`config.mk`:
```
export PLATFORM = ihp-sg13g2
export DESIGN_NAME = input_debouncer
export DESIGN_NICKNAME = d
export VERILOG_FILES = /design/src/rtl/input_debouncer.sv
export SDC_FILE = /design/constraint.sdc
export NUM_CORES = 1
export LEC_CHECK = 0
export BUFFER_PORTS_ARGS = -buffer_cell sg13g2_buf_4
export CORE_MARGIN = 20
export CORE_UTILIZATION = 47
export CTS_BUF_LIST = sg13g2_buf_4 sg13g2_buf_8
export DETAILED_ROUTE_END_ITERATION = 10
export PLACE_DENSITY = 0.68
export SYNTH_ARGS = -nofsm -noshare
export SYNTH_HDL_FRONTEND = slang
export SYNTH_SLANG_ARGS = --single-unit
```
`constraint.sdc`:
```
create_clock -name clk -period 3.1 [get_ports clk]
set_clock_uncertainty 0.1 [all_clocks]
set_input_delay 0.62 -clock clk [delete_from_list [all_inputs] [get_ports clk]]
set_output_delay 0.62 -clock clk [all_outputs]
set_load 0.05 [all_outputs]
```
`src/rtl/input_debouncer.sv`:
```
// input_debouncer
// Turns a raw asynchronous pin into a clean level in the clk domain. The pin
// goes through a SYNC_STAGES-deep synchronizer. A settle FSM then commits a
// new level only after the synchronized value has held for STABLE_CYCLES
// consecutive samples. Every qualification that is abandoned early is counted
// in a saturating diagnostic counter.
//
// Ports
//   clk         sole clock
//   reset       asynchronous, active-high reset
//   in          raw asynchronous pin
//   clr_glitch  synchronous clear of glitch_cnt (wins over a coincident abort)
//   out         debounced level (registered)
//   settling    high while a candidate level is being qualified (registered)
//   glitch_cnt  saturating count of aborted transitions (registered)
module input_debouncer #(
  parameter int unsigned SYNC_STAGES   = 2,
  parameter int unsigned STABLE_CYCLES = 1000,
  parameter int unsigned GLITCH_W      = 8
) (
  input  logic                clk,
  input  logic                reset,
  input  logic                in,
  input  logic                clr_glitch,
  output logic                out,
  output logic                settling,
  output logic [GLITCH_W-1:0] glitch_cnt
);

  localparam int unsigned         CNT_W      = $clog2(STABLE_CYCLES + 1);
  localparam logic [CNT_W-1:0]    CNT_LAST   = CNT_W'(STABLE_CYCLES - 1);
  localparam logic [GLITCH_W-1:0] GLITCH_MAX = '1;

  typedef enum logic [1:0] {
    STABLE_LOW,
    WAIT_HIGH,
    STABLE_HIGH,
    WAIT_LOW
  } state_t;

  logic [SYNC_STAGES-1:0] sync_q;
  logic                   s;

  state_t                 state_q, state_d;
  logic [CNT_W-1:0]       cnt_q, cnt_d;
  logic                   out_d;
  logic                   settling_d;
  logic [GLITCH_W-1:0]    glitch_d;
  logic                   abort;

  // Synchronizer chain; only the last stage is used downstream.
  always_ff @(posedge clk or posedge reset) begin
    if (reset) begin
      sync_q <= '0;
    end else begin
      sync_q <= {sync_q[SYNC_STAGES-2:0], in};
    end
  end

  assign s = sync_q[SYNC_STAGES-1];

  // State, qualification counter and registered outputs.
  always_ff @(posedge clk or posedge reset) begin
    if (reset) begin
      state_q    <= STABLE_LOW;
      cnt_q      <= '0;
      out        <= 1'b0;
      settling   <= 1'b0;
      glitch_cnt <= '0;
    end else begin
      state_q    <= state_d;
      cnt_q      <= cnt_d;
      out        <= out_d;
      settling   <= settling_d;
      glitch_cnt <= glitch_d;
    end
  end

  // Next-state, counter and output decode.
  always_comb begin
    state_d  = state_q;
    cnt_d    = cnt_q;
    out_d    = out;
    glitch_d = glitch_cnt;
    abort    = 1'b0;

    case (state_q)
      STABLE_LOW: begin
        if (s) begin
          // A one-cycle qualification window commits on the first sample.
          if (STABLE_CYCLES == 1) begin
            out_d   = 1'b1;
            state_d = STABLE_HIGH;
          end else begin
            state_d = WAIT_HIGH;
            cnt_d   = CNT_W'(1);
          end
        end
      end

      WAIT_HIGH: begin
        if (s) begin
          if (cnt_q == CNT_LAST) begin
            out_d   = 1'b1;
            state_d = STABLE_HIGH;
            cnt_d   = '0;
          end else begin
            cnt_d = cnt_q + CNT_W'(1);
          end
        end else begin
          abort   = 1'b1;
          state_d = STABLE_LOW;
          cnt_d   = '0;
        end
      end

      STABLE_HIGH: begin
        if (!s) begin
          if (STABLE_CYCLES == 1) begin
            out_d   = 1'b0;
            state_d = STABLE_LOW;
          end else begin
            state_d = WAIT_LOW;
            cnt_d   = CNT_W'(1);
          end
        end
      end

      WAIT_LOW: begin
        if (!s) begin
          if (cnt_q == CNT_LAST) begin
            out_d   = 1'b0;
            state_d = STABLE_LOW;
            cnt_d   = '0;
          end else begin
            cnt_d = cnt_q + CNT_W'(1);
          end
        end else begin
          abort   = 1'b1;
          state_d = STABLE_HIGH;
          cnt_d   = '0;
        end
      end

      default: begin
        state_d = STABLE_LOW;
        cnt_d   = '0;
      end
    endcase

    // Clear has priority over a coincident abort; the count never wraps.
    if (clr_glitch) begin
      glitch_d = '0;
    end else if (abort && (glitch_cnt != GLITCH_MAX)) begin
      glitch_d = glitch_cnt + GLITCH_W'(1);
    end

    settling_d = (state_d == WAIT_HIGH) || (state_d == WAIT_LOW);
  end

endmodule

```
Word level (Yosys, flattened, before mapping)
Cells that the tools add are included.
Word-level totals
  register bits: 24
  output and inout port bits: 10
  word-level logic and storage cells: 51
Cells by class
  add/sub/neg operators: 2
  equal/unequal tests: 13
  multiplexer cells: 23
  reductions and logical operators: 7
Operators by type and width (number)
  two-way mux 10 bit: 5
  one-hot mux 10 bit (4 select lines): 1
  two-way mux 8 bit: 2
  two-way mux 2 bit: 6
  inequality test 2 bit, second input constant: 6
  adder 10 x 1 -> 10 bit, second input constant: 1
  equality test 10 bit, second input constant: 1
  adder 8 x 1 -> 8 bit, second input constant: 1
  inequality test 8 bit, second input constant: 1
  one-hot mux 2 bit (4 select lines): 1
  equality test 2 bit, second input constant: 3
  two-way mux 1 bit: 6
  AND reduction 5 bit: 1
  equality test 2 x 1 -> 1 bit, second input constant: 2
  one-hot mux 1 bit (2 select lines): 2
  nonzero test 2 bit: 2
  zero test 2 bit: 1
  AND reduction 2 bit: 1
  logical AND 1 bit: 1
  logical OR 1 bit: 1

Depth between registers and ports, before layout
Gate-level depths: netlist of run 1.
  depth in word-level cells: 6
  gate-level depth with buffers: 5

Least setup slack after synthesis of run 1
No wires, ideal clock.
  path kind: reg2reg
  from: register state_q[0]
  to: register glitch_cnt[3]
  arrival time: 0.868 ns
  data required time: 2.875 ns
  slack: 2.007 ns
  stages on the path, launching flop included: 5
  path buffers: 0
  clock period less this slack: 1.093 ns
  cell sequence: dfrbpq_1 -> nand3_1 -> or2_2 -> nor3_1 -> o21ai_1
Between the ends
  longest elaborated chain between the ends: 4
  elaborated cells between the ends (all ways): 5
  classes of those cells: eq/ne: 2; mux: 1; reduce/logical: 2
RTL lines
  from (decl): line 44  | state_t state_q, state_d;
  from (signal assigned): line 71  | state_q <= state_d;
  equality test 2 bit or equality test 2 x 1 -> 1 bit (tied branches): line 87  | case (state_q)
  one-hot mux 1 bit (2 select lines) *: line 87
  logical AND 1 bit *: line 154  | end else if (abort && (glitch_cnt != GLITCH_MAX)) begin
  nonzero test 2 bit (no line) *
  to (signal assigned): line 75  | glitch_cnt <= glitch_d;
  to (decl): line 27  | output logic [GLITCH_W-1:0] glitch_cnt
Every way passes the cells marked *; elsewhere a longest branch is shown, timed or not.
A chain may end at the register's enable or synchronous reset.

==> results.tsv, run 1 <==
stage	metric	value	unit
placement	Placed Area	2375	um^2
yosys	Syn Nets	131	
timing	Worst slew margin	88.70	%
outcome	status	finished clean	
pwr	Peak VDD IR	1326	uV
cells_and_area	cell area after layout	2453	um^2
timing	max-fanout violation count	0	
clocking	H-Tree Depth	2	
die	I/O Pins	14	
yosys	register bit total from synthesis	23	
yosys	Synth Cell Area	2179	um^2
setup_path	ordered cell list for the critical path	buf_4	
clocking	latest clock arrival within the worst-skew pair	0.19	ns
cells_and_area	Layout area overhead	12.57	%
timing	final worst slack	1.755	ns
timing	Period Utilization, post-route	43.39	%
worst_hold_path	hold depth	0	
die	Die H	108.1	um
drt	vias per cell	6.510	
clocking	Clock transition at path regs	0.04	ns
timing	setup violators final	0	
global_route	global-route wire length before repair	6019	um
global_route	largest net degree at the start of global routing	9	
timing	post-layout min period	1.345	ns
die	Die Width	108.1	um
setup_path	Crit path max-delay family	flip-flops	
drt	vias after detailed routing	970	
yosys	sequential fraction of the synthesis area	51.71	%
timing	max-slew violation count	0	
cells_and_area	Storage cell area	1127	um^2
pwr	leakage	130.7	nW
placement	HPWL after detailed placement	2786	um
setup_path	Worst Path Max Fanout	8	
timing	Max Fclk	743.5	MHz
global_route	grt total ovfl	0	
clocking	CTS tree	done	
die	Initial Util	50.10	%
clocking	CTS root buf	buf_4	
drt	Metal4 Routed Length	5	um
setup_path	reg2reg path depth	5	
timing	setup TNS	0	ns
timing	unrepaired setup endpoints after global routing	false	
setup_path	r2r setup slk	1.80	ns
setup_path	Buffers & Inverters on Critical Path	1	
setup_path	CP arrival	0.62	ns
cells_and_area	fin nets	154	
clocking	Setup Buffers After CTS	0	
placement	GP Congestion	0.4781	
setup_path	Startpoint Class	register	
drt	wl on Metal2	2008	um
setup_path	CP Class	reg -> out	
cells_and_area	fraction of final layout cells sized beyond drive strength 1	16.11	%
worst_hold_path	Hold Startpoint	sync_q[0]	
drt	WL per Instance	24.15	um
clocking	CTS-repair resized insts	0	
yosys	Synth Warn #	1	
cells_and_area	area of the multi-input gates	996.1	um^2
yosys	synthesized area per cell	17.16	um^2
drt	final WL	3598	um
die	die area	11680	um^2
clocking	Num CTS Buffers	5	
drt	post-route ant nets	0	
cells_and_area	n_diodes	0	
timing	final hold violations	0	
global_route	vias in the first global route	974	
drt	drt drc	0	
timing	Tightest Pin Transition	0.2835	ns
yosys	post-synth cell types	27	
drt	number of iterations in the first detailed-routing pass	4	
pwr	pwr/cell area	229.4	nW/um^2
global_route	Total GRT Usage	4.537	%
drt	Starting DRT DRC Count	32	
placement	Port Buffers	13	
clocking	clk sinks	23	
setup_path	Worst path max stage delay	0.26	ns
global_route	antenna violations before repair	0	
placement	placed cells	143	
setup_path	worst r2r dst	cnt_q[9]	
setup_path	CP Data Required Time	2.38	ns
flow_run	max cap viols	0	
cells_and_area	Filler Cells Inserted	234	
drt	Metal3 wire length	1584	um
cells_and_area	Non-Filler Instances	149	
die	row count	17	
worst_hold_path	Worst Hold Class	reg -> reg	
die	area of the core	4349	um^2
setup_path	RR Startpoint	state_q[1]	
setup_path	cell with the largest stage delay on the worst path	dfrbpq_1	
worst_hold_path	Hold Path Sink	sync_q[1]	
clocking	CTS max path bufs	2	
yosys	post-synthesis cell count	127	
clocking	Hold Buf Count CTS	0	
setup_path	crit end category	output port	
die	Tapcells	0	
placement	pre-CTS WS	1.651	ns
where the power goes:
part,internal (W),switching [W]
clock network,0.0000604,0.0000625
logic,0.0000102,0.0000161
registers,0.000407,0.00000651
total,0.000478,0.0000851
stage by stage:
stage / total power [W] / hold WS [ns] / utilization (%)
final: 0.0005628 / 0.1020 / 56.40
after global routing: 0.0005800 / 0.1071 / 56.40
after CTS: 0.0005659 / 0.1055 / 56.40
after detailed placement: 0.0004450 / 0.08852 / 54.61
after global placement: 0.0004443 / 0.09414 / 54.61
after floorplan: 0.0004348 / 0.08358 / -
final cells by class:
type | count | area share [%]
flip-flops and latches | 23 | 45.93
multi-input cells | 97 | 40.61
repair buffers | 18 | 9.172
clock buffers | 5 | 2.959
inverters | 5 | 1.109
clock inverters | 1 | 0.2219
routing by layer:
metal	GRT usage, %	part of all wire, %
Metal5	0	0
Metal3	6.839	44
Metal4	0	0.14
Metal2	12.00	56
worst reg2reg max path: cells and delay by family, from the launching register on:
family,cells,stage delay (ns)
and+or+nand+nor,3,0.38
buffers and inverters,1,0.17
xor gates and xnor gates,1,0.29
DFF,1,0.24
synthesized netlist by cell type:
master,count,area [um^2]
a21o_1,2,25.40
a21oi_1,9,81.65
and2_1,4,36.29
and3_1,1,12.70
and4_1,1,14.52
buf_4,2,29.03
dfrbpq_1,23,1127
inv_1,5,27.22
mux2_1,2,36.29
mux2_2,1,19.96
nand2_1,12,87.09
nand2_2,1,10.89
nand2b_1,2,18.14
nand3_1,10,90.72
nand3b_1,3,38.10
nand4_1,9,97.98
nor2_1,8,58.06
nor2b_1,4,36.29
nor3_1,10,90.72
nor4_2,3,65.32
o21ai_1,5,45.36
or2_1,1,9.072
or2_2,1,10.89
or3_1,3,38.10
or4_1,2,29.03
xnor2_1,1,14.52
xor2_1,2,29.03
placed cells by master, fill, tap and decap left out, drive strengths merged:
master  synthesis  layout
a21o            2       2
a21oi           9       9
and2            4       4
and3            1       1
and4            1       1
buf             2      23
dfrbpq         23      23
inv             5       6
mux2            3       3
nand2          13      13
nand2b          2       2
nand3          10      10
nand3b          3       3
nand4           9       9
nor2            8       8
nor2b           4       4
nor3           10      10
nor4            3       3
o21ai           5       5
or2             2       2
or3             3       3
or4             2       2
xnor2           1       1
xor2            2       2
worst max path at each step:
stage / cells after the start / slack (ns) / end / from
6_report: 1 / 1.76 / settling / state_q[0]
2_1_floorplan: 1 / 1.78 / cnt_q[0] / reset
4_1_cts: 1 / 1.74 / settling / state_q[0]
3_5_place_dp: 4 / 1.65 / cnt_q[7] / reset
3_3_place_gp: 4 / 1.68 / cnt_q[6] / reset
5_1_grt: 1 / 1.70 / settling / state_q[0]
cell families after synthesis:
logic type / synth area share, %
buffers and inverters: 2.581
AOI/OAI and AO/OA: 6.994
xor gates and xnor gates: 1.998
muxes: 2.581
and+or+nand+nor: 34.14
DFF: 51.71
flip-flops by register name (all words and copies together), names as in the netlist:
name / flops
state_q: 2
glitch_cnt: 8
cnt_q: 10
sync_q: 2
out: 1
No activity file was read; power rests on OpenSTA's default activity.
==> run 2, diff against run 1 <==
- ABC_AREA: not set -> 1
- CORE_ASPECT_RATIO: not set -> 0.8
- PLACE_DENSITY: 0.68 -> 0.7
- clock period: 3.1 -> 1.1 ns (I/O delays scaled with it)
==> run 2 against run 1 <==
First-iteration DRC count up 28%. Critical endpoint is now cnt_q[4]. Clock-buffer cell count unchanged. Synthesized cell count up 25%. Critical path depth up 5.
==> results.tsv, run 2 <==
stage	metric	value	unit	change
cells_and_area	Filler Cells Inserted	234		unchanged
cells_and_area	commonest cells after routing, fill and taps aside	nand2_1 (29), buf_1 (24), nand3_1 (20), inv_1 (19), buf_4 (19)		
timing	Max Fclk	941.8	MHz	
timing	post-layout min period	1.062	ns	
drt	wl on Metal2	2204	um	+9.8%
timing	Worst slew margin	92.59	%	+3.9 points
die	Tapcells	0		unchanged
timing	setup violators final	0		unchanged
global_route	antenna violations before repair	0		unchanged
pwr	Peak VDD IR	9806	uV	+640%
clocking	clk sinks	23		unchanged
setup_path	CP Data Required Time	1.06	ns	-1.32 ns
outcome	status	finished clean		
cells_and_area	fin nets	214		+39%
cells_and_area	n_diodes	0		unchanged
cells_and_area	biggest regs	cnt_q x10, glitch_cnt x8		
placement	Port Buffers	13		unchanged
pwr	internal power	0.001381	W	+190%
clocking	CTS root buf	buf_4		
yosys	most common flop cell mapped by yosys	dfrbpq_1		
yosys	Synth Cell Area	2272	um^2	+4.2%
global_route	vias in the first global route	1168		+20%
clocking	CTS max path bufs	2		unchanged
pwr	Switching Fraction	16.74	%	+1.6 points
die	I/O Pins	14		unchanged
yosys	register bit total from synthesis	23		unchanged
timing	Tightest Pin Transition	0.1857	ns	-0.09777 ns
worst_hold_path	Worst Hold Class	in -> reg		
setup_path	Startpoint Class	register		
drt	post-route ant nets	0		unchanged
setup_path	CP Class	reg -> reg		
placement	GP Congestion	0.4693		-1.8%
cells_and_area	cell area after layout	2858	um^2	+16%
setup_path	Worst Path Max Fanout	7		-1
placement	placed cells	186		+30%
drt	WL per Instance	19.81	um	-18%
die	Die H	102.2	um	-5.5%
setup_path	CP arrival	1.02	ns	+0.40 ns
yosys	post-synth cell types	21		-22%
cells_and_area	max reg flops	10		unchanged
drt	number of iterations in the first detailed-routing pass	4		unchanged
flow_run	max cap viols	0		unchanged
timing	unrepaired setup endpoints after global routing	true		
cells_and_area	Non-Filler Instances	209		+40%
timing	max-slew violation count	0		unchanged
cells_and_area	Reg with most FFs	cnt_q		
clocking	H-Tree Depth	2		unchanged
yosys	most frequent cell after synthesis	nand2_1		
yosys	largest cells by area after synthesis	dfrbpq_1 (50%), nand2_1 (11%), nand3_1 (8.0%)		
drt	Starting DRT DRC Count	41		+28%
drt	drt drc	0		unchanged
cells_and_area	final core occ	65.22	%	+8.8 points
timing	Period Utilization, post-route	96.52	%	
global_route	Total GRT Usage	4.856	%	+0.32 points
clocking	CTS tree	done		
yosys	sequential fraction of the synthesis area	49.60	%	-2.1 points
cells_and_area	Layout area overhead	25.80	%	
cells_and_area	fraction of final layout cells sized beyond drive strength 1	31.10	%	+15 points
pwr	switching pwr	0.0002777	W	+230%
clocking	latest clock arrival within the worst-skew pair	0.19	ns	about the same
die	Die Width	117.7	um	+8.9%
pwr	Seq pwr share	70.5	%	-3.0 points
drt	final WL	4140	um	+15%
global_route	grt total ovfl	0		unchanged
drt	Metal3 wire length	1850	um	+17%
yosys	Synth Warn #	1		unchanged
drt	vias per cell	5.507		-15%
setup_path	r2r setup slk	0.04	ns	-1.76 ns
placement	Placed Area	2556	um^2	+7.6%
pwr	leakage	109.0	nW	-17%
cells_and_area	commonest non-fill, non-tap cell in the layout	nand2_1		
yosys	synthesized area per cell	14.29	um^2	-17%
die	row count	15		-2
yosys	Synth top area share	49.60	%	-2.1 points
clocking	Num CTS Buffers	5		unchanged
drt	vias after detailed routing	1151		+19%
pwr	pwr/cell area	580.6	nW/um^2	+150%
die	area of the core	4382	um^2	+0.75%
global_route	global-route wire length before repair	6796	um	+13%
yosys	Syn Nets	163		+24%
pwr	combinational share of power	8.2	%	+3.5 points
placement	HPWL after detailed placement	3158	um	+13%
drt	Metal4 Routed Length	81	um	+1500%
timing	setup TNS	0	ns	unchanged
pwr	Clock Power Share	21.2	%	-0.7 points
clocking	Clock transition at path regs	0.05	ns	about the same
timing	final hold violations	0		unchanged
yosys	Synth top cells by count	nand2_1 (34), dfrbpq_1 (23), nand3_1 (20)		
yosys	area leader, netlist	dfrbpq_1		
timing	max-fanout violation count	0		unchanged
die	die area	12030	um^2	+3.0%
global_route	largest net degree at the start of global routing	9		unchanged
die	Initial Util	51.84	%	+1.7 points
cells_and_area	Storage cell area	1143	um^2	+1.4%
setup_path	crit end category	register		
yosys	post-synthesis cell count	159		+25%
cells_and_area	area of the multi-input gates	1051	um^2	+5.5%
==> run 2: timing repair <==
item                                    CTS  global route
endpoints found under the setup margin    0            18
resized for setup                         0            24
hold buffers                              0             0
setup buffers                             0            17
==> run 2: cell families after synthesis <==
| kind of cell | count (synthesis) | share of synthesized area, % |
|---|---|---|
| xor gates and xnor gates | 2 | 1.278 |
| DFF | 23 | 49.60 |
| buffers and inverters | 23 | 6.709 |
| AOI/OAI and AO/OA | 18 | 7.428 |
| and+or+nand+nor | 93 | 34.98 |
==> run 2: power groups by stage <==
stage / Combinational, W / Sequential (W) / Clock, W
floorplan: 0.0000554 / 0.00120 / 0
global placement: 0.000115 / 0.00118 / 0
detailed placement: 0.000120 / 0.00118 / 0
CTS: 0.000120 / 0.00117 / 0.000363
global route: 0.000151 / 0.00117 / 0.000395
finish: 0.000136 / 0.00117 / 0.000352
==> run 2: path summary, 6_finish.rpt <==
kind | startpoint | to | cells after the start
setup / recovery | state_q[1] | cnt_q[4] | 6
hold / removal | in | sync_q[0] | 1
setup reg to reg | state_q[1] | cnt_q[4] | 6
hold reg to reg | sync_q[0] | sync_q[1] | 0
max in group asynchronous | reset | state_q[0] | 3
min in group asynchronous | reset | glitch_cnt[6] | 2
==> run 2: critical path: stages, from the launching register on <==
cell and delay (ns):
dfrbpq_2 0.20, xnor2_1 0.16, inv_2 0.07, nor2_2 0.17, buf_2 0.14, nand2_1 0.05, o21ai_1 0.04
==> run 2: final cells by class <==
cell class              instances  area share (%)
clock inverters                 1          0.1905
multi-input cells             113           36.76
flip-flops and latches         23           40.00
clock buffers                   5           2.540
repair buffers                 45           15.94
inverters                      22           4.571
==> run 2: layer usage <==
metal	global-route usage (%)	vias to the layer above	share of wire [%]
Metal5	0	-	0.072
Metal4	0	2	2.0
Metal3	8.343	21	45
Metal2	11.43	500	53
Metal1	-	628	-
==> run 2: stage by stage <==
step / power (W) / worst slack (ns) / hold slack (ns)
floorplan: 0.001253 / 0.02933 / 0.08358
global placement: 0.001295 / 0.04125 / 0.08791
detailed placement: 0.001300 / 0.01218 / 0.08813
CTS: 0.001648 / 0.0008595 / 0.01239
global route: 0.001716 / -0.04525 / 0.0009402
finish: 0.001659 / 0.03824 / 0.01690
==> run 3, diff against run 2 <==
- SETUP_SLACK_MARGIN: not set -> 0.4
==> run 3 against run 2 <==
Design area up 17%. Non-clock buffer count up 14. Sequential power about the same. Die area unchanged. Hold slack better by 0.061 ns. Maximum frequency down 0.97%. Final cell count up 7.2%. Setup slack worse by 0.010 ns. Via count up 7.9%. Register-to-register slack about the same. Power up 5.8%. Sequential share of layout area down 5.3 points. Highest routed layer is now Metal4.
==> results.tsv, run 3 (synthesis gave the netlist of run 2 again) <==
stage	metric	value	unit	change
outcome	status	finished clean		
die	row count	15		unchanged
placement	Placed Area	2607	um^2	+2.0%
placement	HPWL after detailed placement	2972	um	-5.9%
drt	final WL	4681	um	+13%
cells_and_area	fraction of final layout cells sized beyond drive strength 1	39.73	%	+8.6 points
clocking	clk sinks	23		unchanged
cells_and_area	Filler Cells Inserted	171		-27%
timing	Max Fclk	932.7	MHz	-0.97%
pwr	Switching Fraction	17.52	%	+0.78 points
global_route	Total GRT Usage	5.522	%	+0.67 points
drt	post-route ant nets	0		unchanged
clocking	CTS tree	done		
die	Die Width	117.7	um	unchanged
global_route	global-route wire length before repair	7300	um	+7.4%
placement	Port Buffers	13		unchanged
timing	max-slew violation count	0		unchanged
setup_path	CP Data Required Time	1.08	ns	+0.02 ns
cells_and_area	Reg with most FFs	cnt_q		
pwr	leakage	100.3	nW	-8.0%
setup_path	CP arrival	1.05	ns	+0.03 ns
pwr	Clock Power Share	21.0	%	-0.2 points
cells_and_area	cell area after layout	3333	um^2	+17%
pwr	Seq pwr share	66.8	%	-3.7 points
worst_hold_path	Worst Hold Class	in -> reg		
pwr	internal power	0.001448	W	+4.8%
worst_hold_path	Hold Startpoint	clr_glitch		
global_route	antenna violations before repair	0		unchanged
die	Tapcells	0		unchanged
clocking	H-Tree Depth	2		unchanged
timing	final hold violations	0		unchanged
die	Initial Util	51.84	%	unchanged
cells_and_area	final core occ	76.07	%	+11 points
timing	Tightest Pin Transition	0.1773	ns	-0.008429 ns
worst_hold_path	hold depth	2		+1
die	I/O Pins	14		unchanged
clocking	CTS max path bufs	2		unchanged
pwr	switching pwr	0.0003075	W	+11%
cells_and_area	biggest regs	cnt_q x10, glitch_cnt x8		
timing	setup violators final	0		unchanged
timing	unrepaired setup endpoints after global routing	true		
setup_path	Worst Path Max Fanout	6		-1
timing	post-layout min period	1.072	ns	+0.01035 ns
die	die area	12030	um^2	unchanged
cells_and_area	commonest cells after routing, fill and taps aside	nand2_1 (28), buf_1 (25), nand3_1 (20), inv_1 (17), dfrbpq_2 (16)		
cells_and_area	commonest non-fill, non-tap cell in the layout	nand2_1		
global_route	largest net degree at the start of global routing	9		unchanged
drt	drt drc	0		unchanged
drt	number of iterations in the first detailed-routing pass	4		unchanged
cells_and_area	n_diodes	0		unchanged
die	Die H	102.2	um	unchanged
flow_run	max cap viols	0		unchanged
setup_path	Startpoint Class	register		
global_route	grt total ovfl	0		unchanged
cells_and_area	Layout area overhead	46.73	%	
global_route	vias in the first global route	1247		+6.8%
clocking	Clock transition at path regs	0.05	ns	about the same
placement	GP Congestion	0.4695		about the same
timing	Period Utilization, post-route	97.47	%	+0.94 points
setup_path	worst r2r dst	cnt_q[3]		
timing	final worst slack	0.02788	ns	-0.01035 ns
drt	Starting DRT DRC Count	68		+66%
worst_hold_path	Hold Path Sink	glitch_cnt[0]		
setup_path	reg2reg path depth	6		unchanged
cells_and_area	max reg flops	10		unchanged
cells_and_area	fin nets	228		+6.5%
timing	max-fanout violation count	0		unchanged
clocking	Num CTS Buffers	5		unchanged
timing	Worst slew margin	92.93	%	+0.34 points
cells_and_area	Storage cell area	1156	um^2	+1.1%
setup_path	RR Startpoint	cnt_q[0]		
drt	WL per Instance	20.90	um	+5.5%
clocking	latest clock arrival within the worst-skew pair	0.20	ns	about the same
placement	pre-CTS WS	0.04442	ns	+0.03225 ns
setup_path	r2r setup slk	0.03	ns	about the same
drt	vias after detailed routing	1242		+7.9%
clocking	CTS root buf	buf_4		
cells_and_area	area of the multi-input gates	1054	um^2	+0.35%
pwr	combinational share of power	12.2	%	+4.0 points
pwr	pwr/cell area	526.7	nW/um^2	-9.3%
setup_path	crit end category	register		
drt	vias per cell	5.545		+0.68%
die	area of the core	4382	um^2	unchanged
setup_path	CP Class	reg -> reg		
pwr	Peak VDD IR	3701	uV	-62%
[run 3: through the flow]
step	hold WS [ns]	setup TNS (ns)	instances	power, W
floorplan	0.08358	0	159	0.001261
global placement	0.08571	0	183	0.001304
detailed placement	0.09511	0	183	0.001307
CTS	0.001360	0	217	0.001743
global route	0.06990	-0.1975	224	0.001817
finish	0.07821	0	224	0.001755
[run 3: power by group through the flow]
| stage | logic, W | clock network, W | registers, W |
|---|---|---|---|
| floorplan | 0.0000568 | 0 | 0.00120 |
| global placement | 0.000119 | 0 | 0.00119 |
| detailed placement | 0.000121 | 0 | 0.00119 |
| CTS | 0.000192 | 0.000379 | 0.00117 |
| global route | 0.000229 | 0.000414 | 0.00117 |
| finish | 0.000214 | 0.000368 | 0.00117 |
[run 3: routing by layer]
metal | track usage [%] | wire length, um
Metal2 | 13.14 | 2448
Metal3 | 9.379 | 2093
Metal4 | 0 | 139
Metal5 | 0 | 0
[run 3: timing repair]
action,in CTS,in global routing
hold endpoints to repair,0,1
setup buffers,27,6
setup endpoints to repair,31,31
hold buffers,0,1
pin swaps,16,10
gates resized for setup,35,10
[run 3: cell type report]
class                           instances  area share [%]
Clock inverter                          2          0.3266
Multi-Input combinational cell        113           31.63
Sequential cell                        23           34.68
Clock buffer                            5           2.177
Timing Repair Buffer                   59           27.11
Inverter                               22           4.083
[run 3: worst max-delay path by stage]
stage / depth (start not counted) / startpoint / to / slack (ns)
after floorplan: 7 / glitch_cnt[2] / glitch_cnt[0] / 0.11
after global placement: 6 / cnt_q[1] / cnt_q[5] / 0.05
after detailed placement: 7 / state_q[1] / cnt_q[5] / 0.04
after CTS: 7 / cnt_q[0] / cnt_q[8] / 0.07
after global routing: 6 / cnt_q[2] / cnt_q[3] / -0.04
final: 6 / cnt_q[0] / cnt_q[3] / 0.03
[run 3: worst max-delay path, stage by stage, from the launching register on]
cell,delay [ns]
dfrbpq_2,0.20
nand3_1,0.16
buf_2,0.12
nor2_2,0.08
a21oi_2,0.14
o21ai_1,0.09
o21ai_1,0.07
